==> config.mk <==
export PLATFORM = ihp-sg13g2
export DESIGN_NAME = upper_stream_fifo
export DESIGN_NICKNAME = d
export VERILOG_FILES = /design/src/rtl/upper_stream_pkg.sv /design/src/rtl/toUpper.sv /design/src/rtl/upper_stream_fifo.sv
export SDC_FILE = /design/constraint.sdc
export NUM_CORES = 1
export LEC_CHECK = 0
export ABC_AREA = 1
export BUFFER_PORTS_ARGS = -buffer_cell sg13g2_buf_2
export CORE_ASPECT_RATIO = 2
export CORE_MARGIN = 30
export CORE_UTILIZATION = 25
export CTS_CLUSTER_SIZE = 5
export DETAILED_ROUTE_END_ITERATION = 8
export MAX_ROUTING_LAYER = Metal4
export PLACE_DENSITY = 0.48
export SLEW_MARGIN = 40
export SYNTH_ARGS = -nofsm -noshare
export SYNTH_HDL_FRONTEND = slang
export SYNTH_HIERARCHICAL = 1
export SYNTH_SLANG_ARGS = --single-unit
==> constraint.sdc <==
create_clock -name clk -period 1.9 [get_ports clk]
set_clock_uncertainty 0.05 [all_clocks]
set_input_delay 0.285 -clock clk [delete_from_list [all_inputs] [get_ports clk]]
set_output_delay 0.285 -clock clk [all_outputs]
set_load 0.005 [all_outputs]
==> src/rtl/upper_stream_pkg.sv <==
// Shared definitions for the upper-case streaming FIFO.
//   ASCII_LOWER_A / ASCII_LOWER_Z : bounds of the lower-case letter range
//   ASCII_CASE_BIT                : offset between lower and upper case
//   entry_t                       : one FIFO word, {last, data}
package upper_stream_pkg;

  localparam logic [7:0] ASCII_LOWER_A  = 8'h61;
  localparam logic [7:0] ASCII_LOWER_Z  = 8'h7A;
  localparam logic [7:0] ASCII_CASE_BIT = 8'h20;

  typedef struct packed {
    logic       last;
    logic [7:0] data;
  } entry_t;

endpackage

==> src/rtl/toUpper.sv <==
// Combinational ASCII upper-case converter.
// Ports:
//   char_in  : raw byte
//   char_out : byte with 'a'..'z' mapped to 'A'..'Z'; every other value,
//              including control codes and 0x7B..0xFF, passes unchanged
module toUpper
  import upper_stream_pkg::*;
(
  input  logic [7:0] char_in,
  output logic [7:0] char_out
);

  always_comb begin
    char_out = char_in;
    if (char_in >= ASCII_LOWER_A && char_in <= ASCII_LOWER_Z) begin
      char_out = char_in - ASCII_CASE_BIT;
    end
  end

endmodule

==> src/rtl/upper_stream_fifo.sv <==
// Buffered streaming wrapper around toUpper: bytes accepted on a valid/ready
// input are upper-cased, stored with their framing bit in a first-word-
// fall-through FIFO and presented downstream under valid/ready.
// Optional statistics counters are built when UPPER_STREAM_STATS_EN is
// defined; otherwise conv_count/str_count are tied to zero.
// Ports:
//   clk, rst          : clock, synchronous active-high reset
//   in_valid/in_ready : upstream handshake (in_ready = !full, 0 in reset)
//   in_data, in_last  : raw byte and end-of-string flag
//   out_valid/out_ready : downstream handshake (out_valid = !empty)
//   out_data, out_last  : upper-cased head byte and its framing bit
//   level             : occupancy, 0..DEPTH
//   conv_count        : accepted bytes altered by conversion (saturating)
//   str_count         : accepted bytes carrying in_last (saturating)
module upper_stream_fifo
  import upper_stream_pkg::*;
#(
  parameter int DEPTH = 8,
  parameter int CNT_W = 16
) (
  input  logic                     clk,
  input  logic                     rst,
  input  logic                     in_valid,
  output logic                     in_ready,
  input  logic [7:0]               in_data,
  input  logic                     in_last,
  output logic                     out_valid,
  input  logic                     out_ready,
  output logic [7:0]               out_data,
  output logic                     out_last,
  output logic [$clog2(DEPTH):0]   level,
  output logic [CNT_W-1:0]         conv_count,
  output logic [CNT_W-1:0]         str_count
);

  localparam int AW    = $clog2(DEPTH);
  localparam int PTR_W = AW + 1;

  entry_t             mem [DEPTH];
  logic [PTR_W-1:0]   wr_ptr;
  logic [PTR_W-1:0]   rd_ptr;
  logic [7:0]         upper;
  entry_t             wr_entry;
  entry_t             rd_entry;
  logic               full;
  logic               empty;
  logic               push;
  logic               pop;

  toUpper u_to_upper (
    .char_in  (in_data),
    .char_out (upper)
  );

  // The extra pointer MSB distinguishes full from empty when the index
  // bits coincide.
  assign empty = (wr_ptr == rd_ptr);
  assign full  = (wr_ptr[AW] != rd_ptr[AW]) &&
                 (wr_ptr[AW-1:0] == rd_ptr[AW-1:0]);

  // No pass-through when full and no bypass when empty: push depends only
  // on full, pop only on empty.
  assign in_ready  = !full && !rst;
  assign out_valid = !empty;
  assign push      = in_valid && in_ready;
  assign pop       = out_valid && out_ready && !rst;

  assign level     = wr_ptr - rd_ptr;

  assign wr_entry  = '{last: in_last, data: upper};
  assign rd_entry  = mem[rd_ptr[AW-1:0]];
  assign out_data  = rd_entry.data;
  assign out_last  = rd_entry.last;

  // NOTE: sequential state uses non-blocking assignments so every register
  // samples the pre-edge values of the others.
  always_ff @(posedge clk) begin
    if (rst) begin
      wr_ptr <= '0;
      rd_ptr <= '0;
    end else begin
      if (push) wr_ptr <= wr_ptr + 1'b1;
      if (pop)  rd_ptr <= rd_ptr + 1'b1;
    end
  end

  // NOTE: storage has no reset; the pointers alone define which entries are
  // meaningful, so resetting the array would only add reset fan-out.
  always_ff @(posedge clk) begin
    if (push) mem[wr_ptr[AW-1:0]] <= wr_entry;
  end

`ifdef UPPER_STREAM_STATS_EN
  logic [CNT_W-1:0] conv_q;
  logic [CNT_W-1:0] str_q;

  always_ff @(posedge clk) begin
    if (rst) begin
      conv_q <= '0;
      str_q  <= '0;
    end else if (push) begin
      if (upper != in_data && conv_q != '1) conv_q <= conv_q + 1'b1;
      if (in_last && str_q != '1)           str_q  <= str_q + 1'b1;
    end
  end

  assign conv_count = conv_q;
  assign str_count  = str_q;
`else
  assign conv_count = '0;
  assign str_count  = '0;
`endif

endmodule

==> ihp-sg13g2_excerpts/config.mk <==
# Some lines of ihp-sg13g2/config.mk
# A value set with ?= is a default, which the design's own settings replace.
export DONT_USE_CELLS += \
sg13g2_lgcp_1 \
sg13g2_sighold \
sg13g2_slgcp_1 \
sg13g2_dfrbp_2
export CORE_MARGIN ?= 17.5
export PLACE_DENSITY ?= 0.65
export MIN_ROUTING_LAYER    ?= Metal2
export MAX_ROUTING_LAYER    ?= Metal5
==> ihp-sg13g2_excerpts/tech.lef <==
# Some lines of ihp-sg13g2/lef/sg13g2_tech.lef
LAYER Metal1
  TYPE ROUTING ;
  DIRECTION HORIZONTAL ;
  PITCH 0.42 ;
  WIDTH 0.16 ;
END Metal1
LAYER Metal2
  TYPE ROUTING ;
  DIRECTION VERTICAL ;
  PITCH 0.48 ;
  WIDTH 0.20 ;
END Metal2
LAYER Metal3
  TYPE ROUTING ;
  DIRECTION HORIZONTAL ;
  PITCH 0.42 ;
  WIDTH 0.20 ;
END Metal3
LAYER Metal4
  TYPE ROUTING ;
  DIRECTION VERTICAL ;
  PITCH 0.48 ;
  WIDTH 0.20 ;
END Metal4
LAYER Metal5
  TYPE ROUTING ;
  DIRECTION HORIZONTAL ;
  PITCH 0.42 ;
  WIDTH 0.20 ;
END Metal5
# Some lines of ihp-sg13g2/lef/sg13g2_stdcell.lef
SITE CoreSite
  CLASS CORE ;
  SIZE 0.48 BY 3.78 ;
END CoreSite
==> ihp-sg13g2_excerpts/setRC.tcl <==
# Some lines of ihp-sg13g2/setRC.tcl
# kohm/um and pF/um, for estimates until the routed wires are extracted.
set_layer_rc -layer Metal2 -resistance 2.53519E-03 -capacitance 1.69121E-04
set_layer_rc -layer Metal3 -resistance 1.54329E-03 -capacitance 1.82832E-04
set_layer_rc -layer Metal4 -resistance 6.31424E-04 -capacitance 1.66454E-04
set_layer_rc -layer Metal5 -resistance 6.84051E-04 -capacitance 8.57431E-05
set_wire_rc -signal -resistance 2.07259E-03 -capacitance 1.73072E-04
set_wire_rc -clock -resistance 2.48603E-03 -capacitance 1.44812E-04
==> ihp-sg13g2_excerpts/cells.lib <==
/* Excerpt of the cell library that the flow read, with its values unchanged. It holds, for a
   selection of cell families, the type with the most instances after synthesis (run 1). Some cells
   of the worst setup path after synthesis (run 1) are included. Some of that path's arcs have their
   delay table, in full. Further tables are examples, with their first few index points only. Other
   cells, attributes and tables are omitted. */
/* ihp-sg13g2/lib/sg13g2_stdcell_typ_1p20V_25C.lib */
library (sg13g2_stdcell_typ_1p20V_25C) {
  delay_model : table_lookup;
  capacitive_load_unit (1,pf);
  leakage_power_unit : "1pW";
  time_unit : "1ns";
  voltage_unit : "1V";
  input_threshold_pct_fall : 50;
  input_threshold_pct_rise : 50;
  nom_temperature : 25;
  nom_voltage : 1.2;
  output_threshold_pct_fall : 50;
  output_threshold_pct_rise : 50;
  slew_lower_threshold_pct_fall : 20;
  slew_lower_threshold_pct_rise : 20;
  slew_upper_threshold_pct_fall : 80;
  slew_upper_threshold_pct_rise : 80;
  operating_conditions (sg13g2_stdcell_typ_1p20V_25C) {
    process : 1;
    temperature : 25;
    voltage : 1.2;
  }
  power_lut_template (POWER_7x7ds1) {
    variable_1 : input_transition_time;
    variable_2 : total_output_net_capacitance;
  }
  lu_table_template (TIMING_DELAY_7x7ds1) {
    variable_1 : input_net_transition;
    variable_2 : total_output_net_capacitance;
  }
  power_lut_template (passive_POWER_7x1ds1) {
    variable_1 : input_transition_time;
  }
  cell (sg13g2_buf_1) {
    area : 7.2576;
    cell_leakage_power : 110.317;
    pin (X) {
      direction : "output";
      function : "A";
    }
    pin (A) {
      direction : "input";
      capacitance : 0.00226339;
      rise_capacitance : 0.00229273;
      fall_capacitance : 0.00223405;
    }
  }
  cell (sg13g2_dfrbpq_1) {
    area : 48.9888;
    cell_leakage_power : 510.516;
    pin (Q) {
      direction : "output";
      function : "IQ";
    }
    pin (CLK) {
      direction : "input";
      capacitance : 0.00276968;
      rise_capacitance : 0.00296935;
      fall_capacitance : 0.00253673;
      internal_power () {
        rise_power (passive_POWER_7x1ds1) {
          index_1 ("0.0186, 0.0966");
          values ( \
            "0.0110468, 0.0106605" \
          );
        }
      }
    }
    pin (D) {
      direction : "input";
      capacitance : 0.00141962;
      rise_capacitance : 0.00140953;
      fall_capacitance : 0.00142972;
    }
    pin (RESET_B) {
      direction : "input";
      capacitance : 0.00508666;
      rise_capacitance : 0.00509659;
      fall_capacitance : 0.00507838;
    }
    ff (IQ,IQN) {
      clear : "RESET_B'";
      clocked_on : "CLK";
      next_state : "D";
    }
  }
  cell (sg13g2_nand2_2) {
    area : 10.8864;
    cell_leakage_power : 160.595;
    pin (Y) {
      direction : "output";
      function : "!(A*B)";
      timing () {
        related_pin : "A";
        timing_sense : negative_unate;
        timing_type : combinational;
        cell_rise (TIMING_DELAY_7x7ds1) {
          index_1 ("0.0186, 0.0966, 0.174, 0.3294, 0.6408, 1.263, 2.5074");
          index_2 ("0.001, 0.0468, 0.078, 0.1296, 0.216, 0.36, 0.6");
          values ( \
            "0.0204448, 0.0866931, 0.130066, 0.201709, 0.321519, 0.521535, 0.854174", \
            "0.0389719, 0.129352, 0.17423, 0.246253, 0.366263, 0.566894, 0.898911", \
            "0.0479238, 0.162963, 0.213153, 0.287989, 0.408361, 0.608127, 0.94122", \
            "0.0586559, 0.215349, 0.278572, 0.365618, 0.493871, 0.696396, 1.0294", \
            "0.0700427, 0.290943, 0.376267, 0.490198, 0.644725, 0.866484, 1.20814", \
            "0.0791267, 0.387389, 0.510154, 0.665455, 0.870482, 1.14542, 1.53377", \
            "0.0791996, 0.503868, 0.678895, 0.90381, 1.19155, 1.56492, 2.05927" \
          );
        }
      }
      internal_power () {
        related_pin : "B";
        rise_power (POWER_7x7ds1) {
          index_1 ("0.0186, 0.0966, 0.174");
          index_2 ("0.001, 0.0468");
          values ( \
            "0.0038376, 0.00416932", \
            "0.00355756, 0.00389618", \
            "0.00382455, 0.003821" \
          );
        }
      }
    }
    pin (A) {
      direction : "input";
      capacitance : 0.00559162;
      rise_capacitance : 0.00568422;
      fall_capacitance : 0.00549903;
    }
    pin (B) {
      direction : "input";
      capacitance : 0.00571313;
      rise_capacitance : 0.00595231;
      fall_capacitance : 0.00547395;
    }
  }
  cell (sg13g2_nor3_2) {
    area : 16.3296;
    pin (Y) {
      direction : "output";
      function : "!(A+B+C)";
      timing () {
        related_pin : "C";
        timing_sense : negative_unate;
        timing_type : combinational;
        cell_fall (TIMING_DELAY_7x7ds1) {
          index_1 ("0.0186, 0.0966, 0.174, 0.3294, 0.6408, 1.263, 2.5074");
          index_2 ("0.001, 0.0468, 0.078, 0.1296, 0.216, 0.36, 0.6");
          values ( \
            "0.0219158, 0.0750388, 0.109612, 0.166759, 0.262387, 0.421814, 0.687382", \
            "0.0433905, 0.121461, 0.158881, 0.217158, 0.312757, 0.472176, 0.737876", \
            "0.0543906, 0.156197, 0.200116, 0.263631, 0.361862, 0.52141, 0.786924", \
            "0.0677191, 0.208145, 0.264289, 0.341338, 0.451942, 0.617763, 0.884254", \
            "0.0840272, 0.283749, 0.360884, 0.462441, 0.600295, 0.792951, 1.07718", \
            "0.100625, 0.386853, 0.497984, 0.638178, 0.825801, 1.07197, 1.41163", \
            "0.110892, 0.514108, 0.677646, 0.884244, 1.14497, 1.48558, 1.93061" \
          );
        }
      }
    }
    pin (A) {
      direction : "input";
      capacitance : 0.00575969;
      rise_capacitance : 0.00569391;
      fall_capacitance : 0.00582547;
    }
    pin (B) {
      direction : "input";
      capacitance : 0.0057518;
      rise_capacitance : 0.00575015;
      fall_capacitance : 0.00575344;
    }
    pin (C) {
      direction : "input";
      capacitance : 0.00557185;
      rise_capacitance : 0.00574315;
      fall_capacitance : 0.00540054;
    }
  }
  cell (sg13g2_o21ai_1) {
    area : 9.072;
    cell_leakage_power : 126.64;
    pin (Y) {
      direction : "output";
      function : "!((A1+A2)*B1)";
    }
    pin (A1) {
      direction : "input";
      capacitance : 0.00337155;
      rise_capacitance : 0.00346418;
      fall_capacitance : 0.00327892;
    }
    pin (A2) {
      direction : "input";
      capacitance : 0.0033406;
      rise_capacitance : 0.00352754;
      fall_capacitance : 0.00315366;
    }
    pin (B1) {
      direction : "input";
      capacitance : 0.00320963;
      rise_capacitance : 0.00329962;
      fall_capacitance : 0.00311964;
    }
  }
}
### Word-level counts from Yosys, hierarchy flattened

Memories as Yosys holds them, arrays and structs flattened. A register that Yosys moved wholly into a read port is not among the register bits.
Cells that the tools add are included.

| storage, ports and cells | value |
|---|---|
| memory bits (read-only) | 0 |
| memories kept | 1 |
| input bits | 13 |
| word-level logic and storage cells | 26 |
| bits in latches | 0 |
| bits in registers | 8 |
| output and inout bits | 47 |
| RAM bits | 72 |

| cells by class | value |
|---|---|
| reduce and logical (&&, ||, !) cells | 9 |
| bitwise logic cells | 0 |
| multipliers | 0 |
| $lt $le $gt $ge | 2 |
| divide/modulo/power cells | 0 |
| equal/unequal tests | 3 |
| shift-type cells | 0 |
| mux-type cells | 5 |
| add/subtract/negate cells | 4 |

Memory list:

| memory | words | width | rd ports | clocked after Yosys merged registers in | wr ports | line | RTL |
|---|---|---|---|---|---|---|---|
| mem | 8 | 9 | 1 | 1 | 1 | upper_stream_fifo.sv:39 | `entry_t mem [DEPTH];` |

Operators by type and width:

| cell | number |
|---|---|
| $add A4 B1 Y4 const B | 2 |
| $ge A8 B7 Y1 const B | 1 |
| $le A8 B7 Y1 const B | 1 |
| $mux W8 | 1 |
| $sub A8 B6 Y8 const B | 1 |
| $logic_and A1 B1 Y1 | 6 |
| $mux W3 | 2 |
| $eq A4 B4 Y1 | 1 |
| $sub A4 B4 Y4 | 1 |
| $eq A3 B3 Y1 | 1 |
| $logic_not A1 Y1 | 3 |
| $mux W1 | 2 |
| $ne A1 B1 Y1 | 1 |

### Longest topological paths before layout

Gate-level depths: netlist (run 1).

| logic depth | value |
|---|---|
| depth after elaboration | 7 |
| depth in mapped cells | 11 |
| depth with buffers taken out | 9 |

### Hierarchy

The synthesis (run 1) kept the hierarchy.

Modules (own cells, without submodules):

| module | instances | cells each | area each (µm²) | seq. area each (µm²) |
|---|---|---|---|---|
| upper_stream_fifo | 1 | 585 | 8943.2 | 4066.1 |
| toUpper | 1 | 20 | 156.0 | 0.0 |

### Least setup slack after synthesis (run 1)

OpenSTA, ideal clock, no wires.

| path | value |
|---|---|
| path kind | register to register |
| start point | reg wr_ptr[1] |
| end point | mem mem[0][0] (netlist bit) |
| arrival time | 1.039 ns |
| required time | 1.732 ns |
| period minus slack after synthesis | 1.208 ns |
| setup time | 0.118 ns |
| buffers on the path | 3 |
| cell stages (with the launch flop) | 11 |
| path slack | 0.692 ns |
| cells stage by stage | dfrbpq_1 > buf_16 > xnor2_1 > nand2_2 > nor3_2 > nor3_2 > buf_8 > nand3_1 > buf_4 > nand2_2 > nand2_2 |

| between the ends | value |
|---|---|
| cells in the longest elaborated chain, start to end | 7 |

Ends and longest elaborated chain:

| item | line | RTL |
|---|---|---|
| start, declared | upper_stream_fifo.sv:40 | `logic [PTR_W-1:0] wr_ptr;` |
| start signal, assigned | upper_stream_fifo.sv:82 | `if (push) wr_ptr <= wr_ptr + 1'b1;` |
| $eq A3 B3 Y1 | upper_stream_fifo.sv:59 | `(wr_ptr[AW-1:0] == rd_ptr[AW-1:0]);` |
| $logic_and A1 B1 Y1 | upper_stream_fifo.sv:58 | `assign full = (wr_ptr[AW] != rd_ptr[AW]) &&` |
| $logic_not A1 Y1 | upper_stream_fifo.sv:63 | `assign in_ready = !full && !rst;` |
| $logic_and A1 B1 Y1 | upper_stream_fifo.sv:63 |  |
| $logic_and A1 B1 Y1 | upper_stream_fifo.sv:65 | `assign push = in_valid && in_ready;` |
| $mux W1 | upper_stream_fifo.sv:90 | `if (push) mem[wr_ptr[AW-1:0]] <= wr_entry;` |
| $mux W1 (implied by the code) | upper_stream_fifo.sv:90 |  |
| end, declared | upper_stream_fifo.sv:39 |  |

Several ways; a longest one is shown, not always the timed one.

### Cells and area after synthesis (run 1), for the excerpt's cell types

Instances and area:

| cell type | number | area (µm²) |
|---|---|---|
| nand2_2 | 110 | 1197.5 |
| dfrbpq_1 | 83 | 4066.1 |
| buf_1 | 69 | 500.8 |
| o21ai_1 | 66 | 598.8 |
| nor3_2 | 3 | 49.0 |
| types not in the excerpt (20) | 274 | 2687.1 |
| all cells | 605 | 9099.2 |

### Worst setup path after synthesis (run 1), arc by arc

OpenSTA, ideal clock, no wires.

| start of the path | value |
|---|---|
| path kind | register to register |
| clock arrival at the launching flip-flop | 0.0000 ns |

Arcs:

| cell type | pins | edges | input slew (ns) | fanout | load (pF) | arc delay (ns) |
|---|---|---|---|---|---|---|
| dfrbpq_1 | CLK -> Q | rise -> fall | 0.0000 | 1 | 0.0168 | 0.1839 |
| buf_16 | A -> X | fall -> fall | 0.0597 | 8 | 0.0282 | 0.0875 |
| xnor2_1 | A -> Y | fall -> fall | 0.0226 | 3 | 0.0135 | 0.1269 |
| nand2_2 | A -> Y | fall -> rise | 0.0975 | 2 | 0.0087 | 0.0544 |
| nor3_2 | C -> Y | rise -> fall | 0.0430 | 2 | 0.0082 | 0.0383 |
| nor3_2 | C -> Y | fall -> rise | 0.0531 | 4 | 0.0233 | 0.1586 |
| buf_8 | A -> X | rise -> rise | 0.1816 | 10 | 0.0465 | 0.1387 |
| nand3_1 | A -> Y | rise -> fall | 0.0432 | 1 | 0.0036 | 0.0679 |
| buf_4 | A -> X | fall -> fall | 0.0582 | 9 | 0.0495 | 0.1153 |
| nand2_2 | A -> Y | fall -> rise | 0.0525 | 1 | 0.0057 | 0.0363 |
| nand2_2 | A -> Y | rise -> fall | 0.0284 | 1 | 0.0014 | 0.0313 |

| at the end point | value |
|---|---|
| arrival time | 1.0391 ns |
| required time | 1.7316 ns |
| path slack | 0.6925 ns |

==> impl_metrics.py, run 1 <==
metrics = {
    "worst_hold_path": {
        "hold_class": "input pin to register",
        "min-delay-start": "rst",
        "min_to": "rd_ptr[3]$_SDFFE_PP0P_",
        "hold_depth": 2,
    },
    "clocking": {
        "cts_setup_buffers": 0,
        "clkTransAtPathRegs_ns": 0.03,
        "post_cts_resized": 0,
        "cts_hold_buf": 0,
        "cts_tree": "built",
        "cts.sinks": 83,
        "worstSkewPairLatency_ns": 0.31,
        "cts_max_level": 4,
        "cts_buffer_depth": 2,
        "cts-root-buf": "buf_8",
        "cts_buffers": 17,
    },
    "critical_path": {
        "criticalPathCategory": "register to primary output",
        "reg2reg_slack_ns": 0.24,
        "rr_worst_depth": 9,
        "crit_fanout": 8,
        "required_ns": 1.56,
        "crit_path_max_incr_delay_ns": 0.17,
        "rr_startpoint": "wr_ptr[0]$_SDFFE_PP0P_",
        "reg2reg_to": "mem[5][2]$_DFFE_PP_",
        "cp-start-kind": "register",
        "crit_top_cell": "o21ai_1",
        "slowest_stage": "buf_1",
        "end_kind": "primary output",
        "crit_arrival_ns": 1.38,
        "critical_path.cell_chain": "inv_1 -> buf_8 -> buf_1 -> o21ai_1 -> o21ai_1 -> mux2_1 -> buf_2",
    },
    "timing": {
        "post-route-period-util": 0.902,
        "setup_violations": 0,
        "rsz0062_at_grt": "no",
        "tightestPinTransition_ns": 0.409,
        "tns_ns": 0,
        "drv_fanout": 1,
        "fin_crit_ns": 1.71,
        "relSlewSlack": 0.837,
        "finalHoldViolations": 0,
        "drv_slew": 0,
        "setup_slack_ns": 0.186,
        "clock.fmax_ghz": 0.584,
    },
    "floorplanning": {
        "initial_core_util": 0.252,
        "dieArea_sq_mm": 0.0643,
        "core_area_sq_mm": 0.0361,
        "ios": 60,
        "die_w_um": 195,
        "num_rows": 71,
        "die_h_um": 330,
        "well_tap_count": 0,
    },
    "global_routing": {
        "first_global_vias": 4256,
        "grt_start_max_net_pins": 17,
        "grt_first_pass_wirelength_um": 32000,
        "grt_usage": 0.0646,
        "overflow": 0,
        "antenna_found_initial": 0,
    },
    "cells_and_area": {
        "fin_util": 0.296,
        "area_growth_pct": 17.3,
        "antenna_cells": 0,
        "drive_above_1_share": 0.235,
        "fin_nets": 761,
        "fin_cells": 759,
    },
    "power_and_ir_drop": {
        "leakagePower_nw": 1620,
        "irDropWorstVdd_mv": 7.80,
        "power_density_mw_per_mm2": 463,
    },
    "run_status": {
        "status": "finished with violations",
        "violations": "max-fanout violations",
    },
    "synthesis": {
        "ys_seq_area_frac": 0.447,
        "synthFlopType": "dfrbpq_1",
        "synth.top_cells.by_area": "dfrbpq_1, nand2_2, nand4_1",
        "synth_area_sq_mm": 0.00910,
        "yosysTopAreaCellShare": 0.447,
        "ys_types": 25,
        "syn_area_per_cell_sq_um": 15.0,
        "yosysTopAreaCell": "dfrbpq_1",
        "ys_ff_latch": 83,
        "syn_inst": 605,
        "ys_warn_count": 4,
    },
    "routing": {
        "routed_wirelength_um": 21300,
        "drc_errors": 0,
        "dr.first_iter.drc_count": 182,
        "drtPass1Iterations": 4,
        "vias": 4097,
        "avgViaCountPerCell": 5.40,
        "antenna_left": 0,
        "wl_per_cell_um": 28.0,
    },
    "run": {
        "drv_cap": 0,
    },
    "placement": {
        "gp_congestion": 0.621,
        "portBuffers": 27,
        "pre_cts_ws_ns": 0.262,
        "dp_hpwl_um": 17200,
        "dp_cells": 729,
    },
}
## synthesized netlist by cell type (5+ instances only)
master	number
nand2_2	110
dfrbpq_1	83
buf_4	8
nand4_1	63
nand3_1	8
a21oi_1	23
buf_8	11
nor2_1	30
xnor2_1	9
nor2b_1	5
buf_2	5
nand2_1	51
o21ai_1	66
inv_1	39
buf_1	69
mux2_1	9
## routing by layer
layer,track usage,wire length (um)
Metal2,0.130,12300
Metal3,0.0642,8490
Metal4,0,415
Metal5,-,0
## flip-flops by register name, summed over array words and instances, names as in the netlist, named ones only
signal and cells:
wr_ptr 4, rd_ptr 4, mem 72
## power breakdown
group / internal (mW) / switching, mW / total, mW
clock: 1.28 / 0.616 / 1.90
combinational: 0.174 / 0.260 / 0.435
sequential: 2.55 / 0.0586 / 2.61
total: 4.00 / 0.934 / 4.94
## worst max-delay path by stage
stage                     slack (ns)                    from             endpoint
final                           0.19                register          out_data[2]
after global routing          0.0007                register          out_data[2]
after CTS                       0.07                register          out_data[0]
after detailed placement        0.26  wr_ptr[0]$_SDFFE_PP0P_  mem[4][3]$_DFFE_PP_
after global placement          0.27  wr_ptr[0]$_SDFFE_PP0P_  mem[4][3]$_DFFE_PP_
after floorplan                 0.69  wr_ptr[1]$_SDFFE_PP0P_  mem[0][0]$_DFFE_PP_
## critical path: cells and delay by family (launching register included)
family / cells / cell delay [ns]
AOI/OAI and AO/OA: 2 / 0.24
DFF: 1 / 0.16
buffers and inverters: 4 / 0.50
muxes: 1 / 0.15
## per-stage QoR
step | hold WS (ns) | power [mW] | area [sq um]
CTS | 0.0456 | 4.98 | 10700
global placement | 0.227 | 3.07 | 9840
detailed placement | 0.229 | 3.07 | 9840
floorplan | 0.216 | 2.93 | 9920
finish | 0.0707 | 4.94 | 10700
global route | 0.0272 | 5.13 | 10700
## cell usage in the layout, fill, tap and decap left out
| cell type | instances |
|---|---|
| nand2_2 | 110 |
| tiehi | 83 |
| dfrbpq_1 | 82 |
| o21ai_1 | 66 |
| nand4_1 | 63 |
| buf_1 | 62 |
| inv_1 | 51 |
| nand2_1 | 51 |
| buf_2 | 38 |
| tielo | 32 |
| nor2_1 | 30 |
| a21oi_1 | 23 |
| buf_16 | 16 |
| xnor2_1 | 9 |
| mux2_1 | 9 |
| nand3_1 | 8 |
| nor2b_1 | 5 |
| buf_8 | 4 |
| inv_2 | 3 |
| nor3_2 | 3 |
| nor3_1 | 3 |
| nand2b_1 | 2 |
| xor2_1 | 2 |
| buf_4 | 2 |
| inv_4 | 1 |
| dfrbpq_2 | 1 |
## cells by family (layout without fill, tap and decap cells)
family / after synthesis / after routing / synth area share
AND/OR/NAND/NOR: 275 / 275 / 0.295
buffers and inverters: 136 / 177 / 0.132
AO/OA/AOI/OAI: 89 / 89 / 0.0887
flip-flops: 83 / 83 / 0.447
XOR/XNOR: 11 / 11 / 0.0175
multiplexers: 9 / 9 / 0.0179
other: 2 / 115 / 0.00160
## final cells by class
cell class	count	area [sq um]
clock buffer	17	749
clock inverter	13	70.8
fill	2523	25400
inverter	42	240
multi-input combinational	384	3810
sequential	83	4070
tie	115	835
timing repair buffer	105	894
(Power assumes the default switching activity.)
==> inputs of run 2 (changes only) <==
--- a/config.mk
+++ b/config.mk
@@ -14,6 +14,7 @@
 export DETAILED_ROUTE_END_ITERATION = 8
 export MAX_ROUTING_LAYER = Metal4
 export PLACE_DENSITY = 0.48
+export SETUP_SLACK_MARGIN = 0.3
 export SLEW_MARGIN = 40
 export SYNTH_ARGS = -nofsm -noshare
 export SYNTH_HDL_FRONTEND = slang
==> constraint.sdc (replaced) <==
create_clock -name clk -period 2.1 [get_ports clk]
set_clock_uncertainty 0.05 [all_clocks]
set_input_delay 0.315 -clock clk [delete_from_list [all_inputs] [get_ports clk]]
set_output_delay 0.315 -clock clk [all_outputs]
set_load 0.005 [all_outputs]
==> impl_metrics.py, run 2 (synthesized netlist as in run 1, its figures left out) <==
metrics = {
    "cells_and_area": {
        "fin_util": 0.295,
        "antenna_cells": 0,
        "mostFrequentLayoutCell": "nand2_2",
        "fillers": 2508,
        "fin_cells": 757,
        "final_cell_mix": "nand2_2, tiehi, dfrbpq_1",
        "fin_nets": 759,
        "drive_above_1_share": 0.238,
        "largest_reg_flops": 72,
        "area_growth_pct": 17.1,
    },
    "placement": {
        "gp_congestion": 0.620,
        "dp_hpwl_um": 17100,
        "dp_cells": 725,
        "portBuffers": 27,
        "pre_cts_ws_ns": 0.387,
    },
    "global_routing": {
        "grt_first_pass_wirelength_um": 31200,
        "first_global_vias": 4215,
        "grt_usage": 0.0625,
        "grt_start_max_net_pins": 17,
        "overflow": 0,
        "antenna_found_initial": 0,
    },
    "critical_path": {
        "reg2reg_to": "mem[6][1]$_DFFE_PP_",
        "critical_path.cell_chain": "inv_4 -> buf_2 -> buf_1 -> a21oi_1 -> o21ai_1 -> o21ai_1 -> mux2_1 -> buf_2",
        "cp-start-kind": "register",
        "rr_worst_depth": 10,
        "reg2reg_slack_ns": 0.48,
        "crit_family": "buffers and inverters",
        "criticalPathCategory": "register to primary output",
        "crit_path_max_incr_delay_ns": 0.21,
        "rr_startpoint": "wr_ptr[1]$_SDFFE_PP0P_",
        "end_kind": "primary output",
        "crit_arrival_ns": 1.29,
        "crit_fanout": 8,
        "path_buf_inv": 4,
        "cp_num_cells": 8,
        "cp-endpoint": "out_data[0]",
        "slowest_stage": "dfrbpq_2",
        "required_ns": 1.74,
    },
    "timing": {
        "tightestPinTransition_ns": 0.354,
        "setup_violations": 0,
        "setup_slack_ns": 0.440,
        "tns_ns": 0,
        "finalHoldViolations": 0,
        "drv_fanout": 1,
        "post-route-period-util": 0.790,
        "drv_slew": 0,
        "rsz0062_at_grt": "no",
        "fin_crit_ns": 1.66,
        "clock.fmax_ghz": 0.602,
        "relSlewSlack": 0.859,
    },
    "worst_hold_path": {
        "hold_depth": 2,
        "hold_class": "input pin to register",
        "min-delay-start": "rst",
    },
    "routing": {
        "drtPass1Iterations": 4,
        "antenna_left": 0,
        "wl_per_cell_um": 27.6,
        "avgViaCountPerCell": 5.41,
        "vias": 4092,
        "drc_errors": 0,
        "routed_wirelength_um": 20900,
        "dr.first_iter.drc_count": 211,
    },
    "clocking": {
        "worstSkewPairLatency_ns": 0.30,
        "cts_buffer_depth": 2,
        "cts_max_level": 4,
        "cts.sinks": 83,
        "clkTransAtPathRegs_ns": 0.03,
        "cts-root-buf": "buf_8",
        "cts_buffers": 17,
        "cts_tree": "built",
    },
    "floorplanning": {
        "core_area_sq_mm": 0.0361,
        "dieArea_sq_mm": 0.0643,
        "well_tap_count": 0,
        "die_w_um": 195,
        "ios": 60,
        "die_h_um": 330,
        "initial_core_util": 0.252,
        "num_rows": 71,
    },
    "power_and_ir_drop": {
        "irDropWorstVdd_mv": 14.3,
        "power_density_mw_per_mm2": 418,
        "power.total_mw": 4.45,
        "leakagePower_nw": 1620,
    },
    "run_status": {
        "violations": "max-fanout violations",
        "status": "finished with violations",
    },
    "run": {
        "drv_cap": 0,
    },
}
## run 2: final cells by class
cell class,count,area [sq um],share of cell area
Sequential cell,83,4070,0.382
Multi-Input combinational cell,384,3810,0.358
Timing Repair Buffer,103,873,0.0819
Tie cell,115,835,0.0783
Clock buffer,17,749,0.0703
Inverter,42,245,0.0230
Clock inverter,13,70.8,0.00664
## run 2: worst min path at each step
stage                                   to
global route        rd_ptr[0]$_SDFFE_PP0P_
global placement       mem[3][0]$_DFFE_PP_
finish              rd_ptr[0]$_SDFFE_PP0P_
floorplan              mem[3][0]$_DFFE_PP_
detailed placement     mem[3][0]$_DFFE_PP_
CTS                               register
## run 2: routing by layer
layer   up-vias  part of all wire  global-route usage  wire length [um]
Metal1     2190                 -                   -                 -
Metal2     1839              0.59               0.126             12300
Metal3       63              0.39              0.0613              8140
Metal4        0             0.022            0.000554               456
Metal5        -                 0                   -                 0
## run 2: stage by stage
stage          hold WS (ns)  instance area (sq um)
2_1_floorplan         0.216                   9920
3_3_place_gp          0.228                   9770
3_5_place_dp          0.229                   9770
4_1_cts               0.129                  10600
5_1_grt               0.135                  10700
6_report              0.163                  10700
## run 2: timing repair
action | 4_1_cts | 5_1_grt
pin swaps | 0 | 1
setup buffers | 0 | 2
hold buffers | 0 | 0
endpoints found under the setup margin | 8 | 25
resized for setup | 6 | 9
## run 2: worst register-to-register path, delay by kind of cell, from the launching register on
family / cells / stage delay, ns
xor+xnor: 1 / 0.17
flops: 1 / 0.26
buf+inv: 4 / 0.56
simple gates: 5 / 0.46
## run 2: where the power goes
group / switching (mW) / internal [mW]
clock: 0.542 / 1.16
combinational: 0.234 / 0.156
sequential: 0.0544 / 2.30
==> inputs of run 3 (changes only) <==
==> constraint.sdc (replaced) <==
create_clock -name clk -period 1.7 [get_ports clk]
set_clock_uncertainty 0.05 [all_clocks]
set_input_delay 0.255 -clock clk [delete_from_list [all_inputs] [get_ports clk]]
set_output_delay 0.255 -clock clk [all_outputs]
set_load 0.005 [all_outputs]
==> impl_metrics.py, run 3 (synthesized netlist as in run 1, its figures left out) <==
metrics = {
    "critical_path": {
        "criticalPathCategory": "register to primary output",
        "end_kind": "primary output",
        "crit_path_max_incr_delay_ns": 0.22,
        "crit_fanout": 6,
        "crit_family": "buffers and inverters",
        "critical_path.cell_chain": "inv_4 -> buf_16 -> buf_16 -> o21ai_1 -> o21ai_1 -> mux2_1 -> buf_2",
        "cp-start-kind": "register",
        "rr_worst_depth": 11,
        "crit_arrival_ns": 1.23,
        "reg2reg_slack_ns": 0.30,
        "required_ns": 1.39,
        "rr_startpoint": "wr_ptr[1]$_SDFFE_PP0P_",
        "slowest_stage": "dfrbpq_2",
        "reg2reg_to": "wr_ptr[2]$_SDFFE_PP0P_",
        "path_buf_inv": 4,
    },
    "timing": {
        "post-route-period-util": 0.904,
        "tightestPinTransition_ns": 0.290,
        "tns_ns": 0,
        "drv_slew": 0,
        "drv_fanout": 1,
        "rsz0062_at_grt": "yes",
        "clock.fmax_ghz": 0.651,
        "relSlewSlack": 0.884,
        "hold_ws_ns": 0.0813,
        "setup_violations": 0,
        "finalHoldViolations": 0,
        "fin_crit_ns": 1.54,
    },
    "cells_and_area": {
        "fillers": 2454,
        "fin_util": 0.317,
        "fin_cells": 786,
        "drive_above_1_share": 0.296,
        "final_cell_mix": "nand2_2, tiehi, dfrbpq_1",
        "fin_nets": 788,
        "area_growth_pct": 25.7,
        "antenna_cells": 0,
        "largest_reg_flops": 72,
        "mostFrequentLayoutCell": "nand2_2",
    },
    "run": {
        "drv_cap": 0,
    },
    "run_status": {
        "violations": "max-fanout violations",
        "status": "finished with violations",
    },
    "floorplanning": {
        "dieArea_sq_mm": 0.0643,
        "die_w_um": 195,
        "well_tap_count": 0,
        "die_h_um": 330,
        "initial_core_util": 0.252,
        "ios": 60,
        "num_rows": 71,
        "core_area_sq_mm": 0.0361,
    },
    "clocking": {
        "cts_max_level": 4,
        "worstSkewPairLatency_ns": 0.30,
        "cts_tree": "built",
        "clkTransAtPathRegs_ns": 0.03,
        "cts.sinks": 83,
        "cts_buffers": 17,
        "cts-root-buf": "buf_8",
        "cts_buffer_depth": 2,
    },
    "power_and_ir_drop": {
        "irDropWorstVdd_mv": 9.27,
        "p_comb_frac": 0.096,
        "p_sw_mw": 1.04,
        "leakagePower_nw": 1600,
        "p_seq_frac": 0.525,
        "clkPwrFrac": 0.379,
        "power_density_mw_per_mm2": 485,
        "p_int_mw": 4.51,
        "switching_share": 0.188,
    },
    "placement": {
        "gp_congestion": 0.621,
        "portBuffers": 27,
        "dp_cells": 737,
        "dp_hpwl_um": 17500,
    },
    "routing": {
        "drc_errors": 0,
        "antenna_left": 0,
        "avgViaCountPerCell": 5.42,
        "routed_wirelength_um": 21600,
        "wl_per_cell_um": 27.5,
        "vias": 4261,
        "drtPass1Iterations": 4,
        "dr.first_iter.drc_count": 229,
    },
    "global_routing": {
        "grt_start_max_net_pins": 17,
        "grt_first_pass_wirelength_um": 31900,
        "grt_usage": 0.0644,
        "first_global_vias": 4309,
        "antenna_found_initial": 0,
        "overflow": 0,
    },
    "worst_hold_path": {
        "min_to": "rd_ptr[3]$_SDFFE_PP0P_",
        "min-delay-start": "rst",
        "hold_class": "input pin to register",
        "hold_depth": 2,
    },
}
==> run 3: cell types whose count changed in the layout (fill, tap and decap cells not counted), moves of 3 or more <==
cell      before  now
nand2_2      110  117
buf_8          3   17
buf_16        16   21
dfrbpq_2       1    6
buf_2         39   44
nor2_1        30   27
dfrbpq_1      82   77
nor2_2         0    3
nand2_1       51   44
buf_4          3   14
buf_1         59   53
==> run 3: metal layers <==
metal	wire length [um]	share of wire	up-vias	GRT usage
Metal5	0	0	-	-
Metal4	1600	0.074	0	0.00256
Metal3	8170	0.38	118	0.0620
Metal2	11800	0.55	1891	0.129
Metal1	-	-	2252	-
==> run 3: worst reg2reg max path, delay by kind of cell (launching register included) <==
| kind | cells | stage delay [ns] |
|---|---|---|
| AOI/OAI and AO/OA | 1 | 0.07 |
| xor gates and xnor gates | 1 | 0.13 |
| buffers and inverters | 5 | 0.48 |
| DFF | 1 | 0.21 |
| and+or+nand+nor | 4 | 0.33 |
==> run 3: per-stage QoR <==
step	area (sq um)	setup WS, ns	total power [mW]
3_5_place_dp	9940	0.208	3.44
2_1_floorplan	9920	0.492	3.28
3_3_place_gp	9940	0.236	3.44
5_1_grt	11400	0.0743	5.76
4_1_cts	11100	0.109	5.59
6_report	11400	0.164	5.55
==> run 3: repair_timing <==
action                                  4_1_cts  5_1_grt
endpoints found under the setup margin       63       71
setup buffers                                 9       10
pin swaps                                    10       12
hold buffers                                  0        0
gates resized for setup                      46       52
cloned                                        0        0
==> run 3: worst max-delay path by stage <==
stage | end | slack (ns) | depth (start not counted)
6_report | out_data[1] | 0.16 | 7
5_1_grt | out_data[1] | 0.07 | 8
4_1_cts | out_data[1] | 0.11 | 8
2_1_floorplan | mem[0][0]$_DFFE_PP_ | 0.49 | 10
3_3_place_gp | mem[3][0]$_DFFE_PP_ | 0.24 | 10
3_5_place_dp | mem[3][1]$_DFFE_PP_ | 0.21 | 10
==> run 3: cell type report <==
| class | count | area, sq um | share of cell area |
|---|---|---|---|
| clock buffer | 17 | 749 | 0.0655 |
| inverter | 42 | 250 | 0.0219 |
| timing repair buffer | 132 | 1590 | 0.139 |
| sequential | 83 | 4080 | 0.357 |
| multi-input combinational | 384 | 3860 | 0.338 |
| tie | 115 | 835 | 0.0730 |
| clock inverter | 13 | 70.8 | 0.00619 |
==> run 3: power by group through the flow <==
stage                     clock network (mW)  logic [mW]  registers, mW
after floorplan                            0       0.357           2.92
after CTS                               2.16       0.514           2.91
final                                   2.11       0.531           2.91
after global routing                    2.24       0.605           2.92
after global placement                     0       0.502           2.94
after detailed placement                   0       0.501           2.94
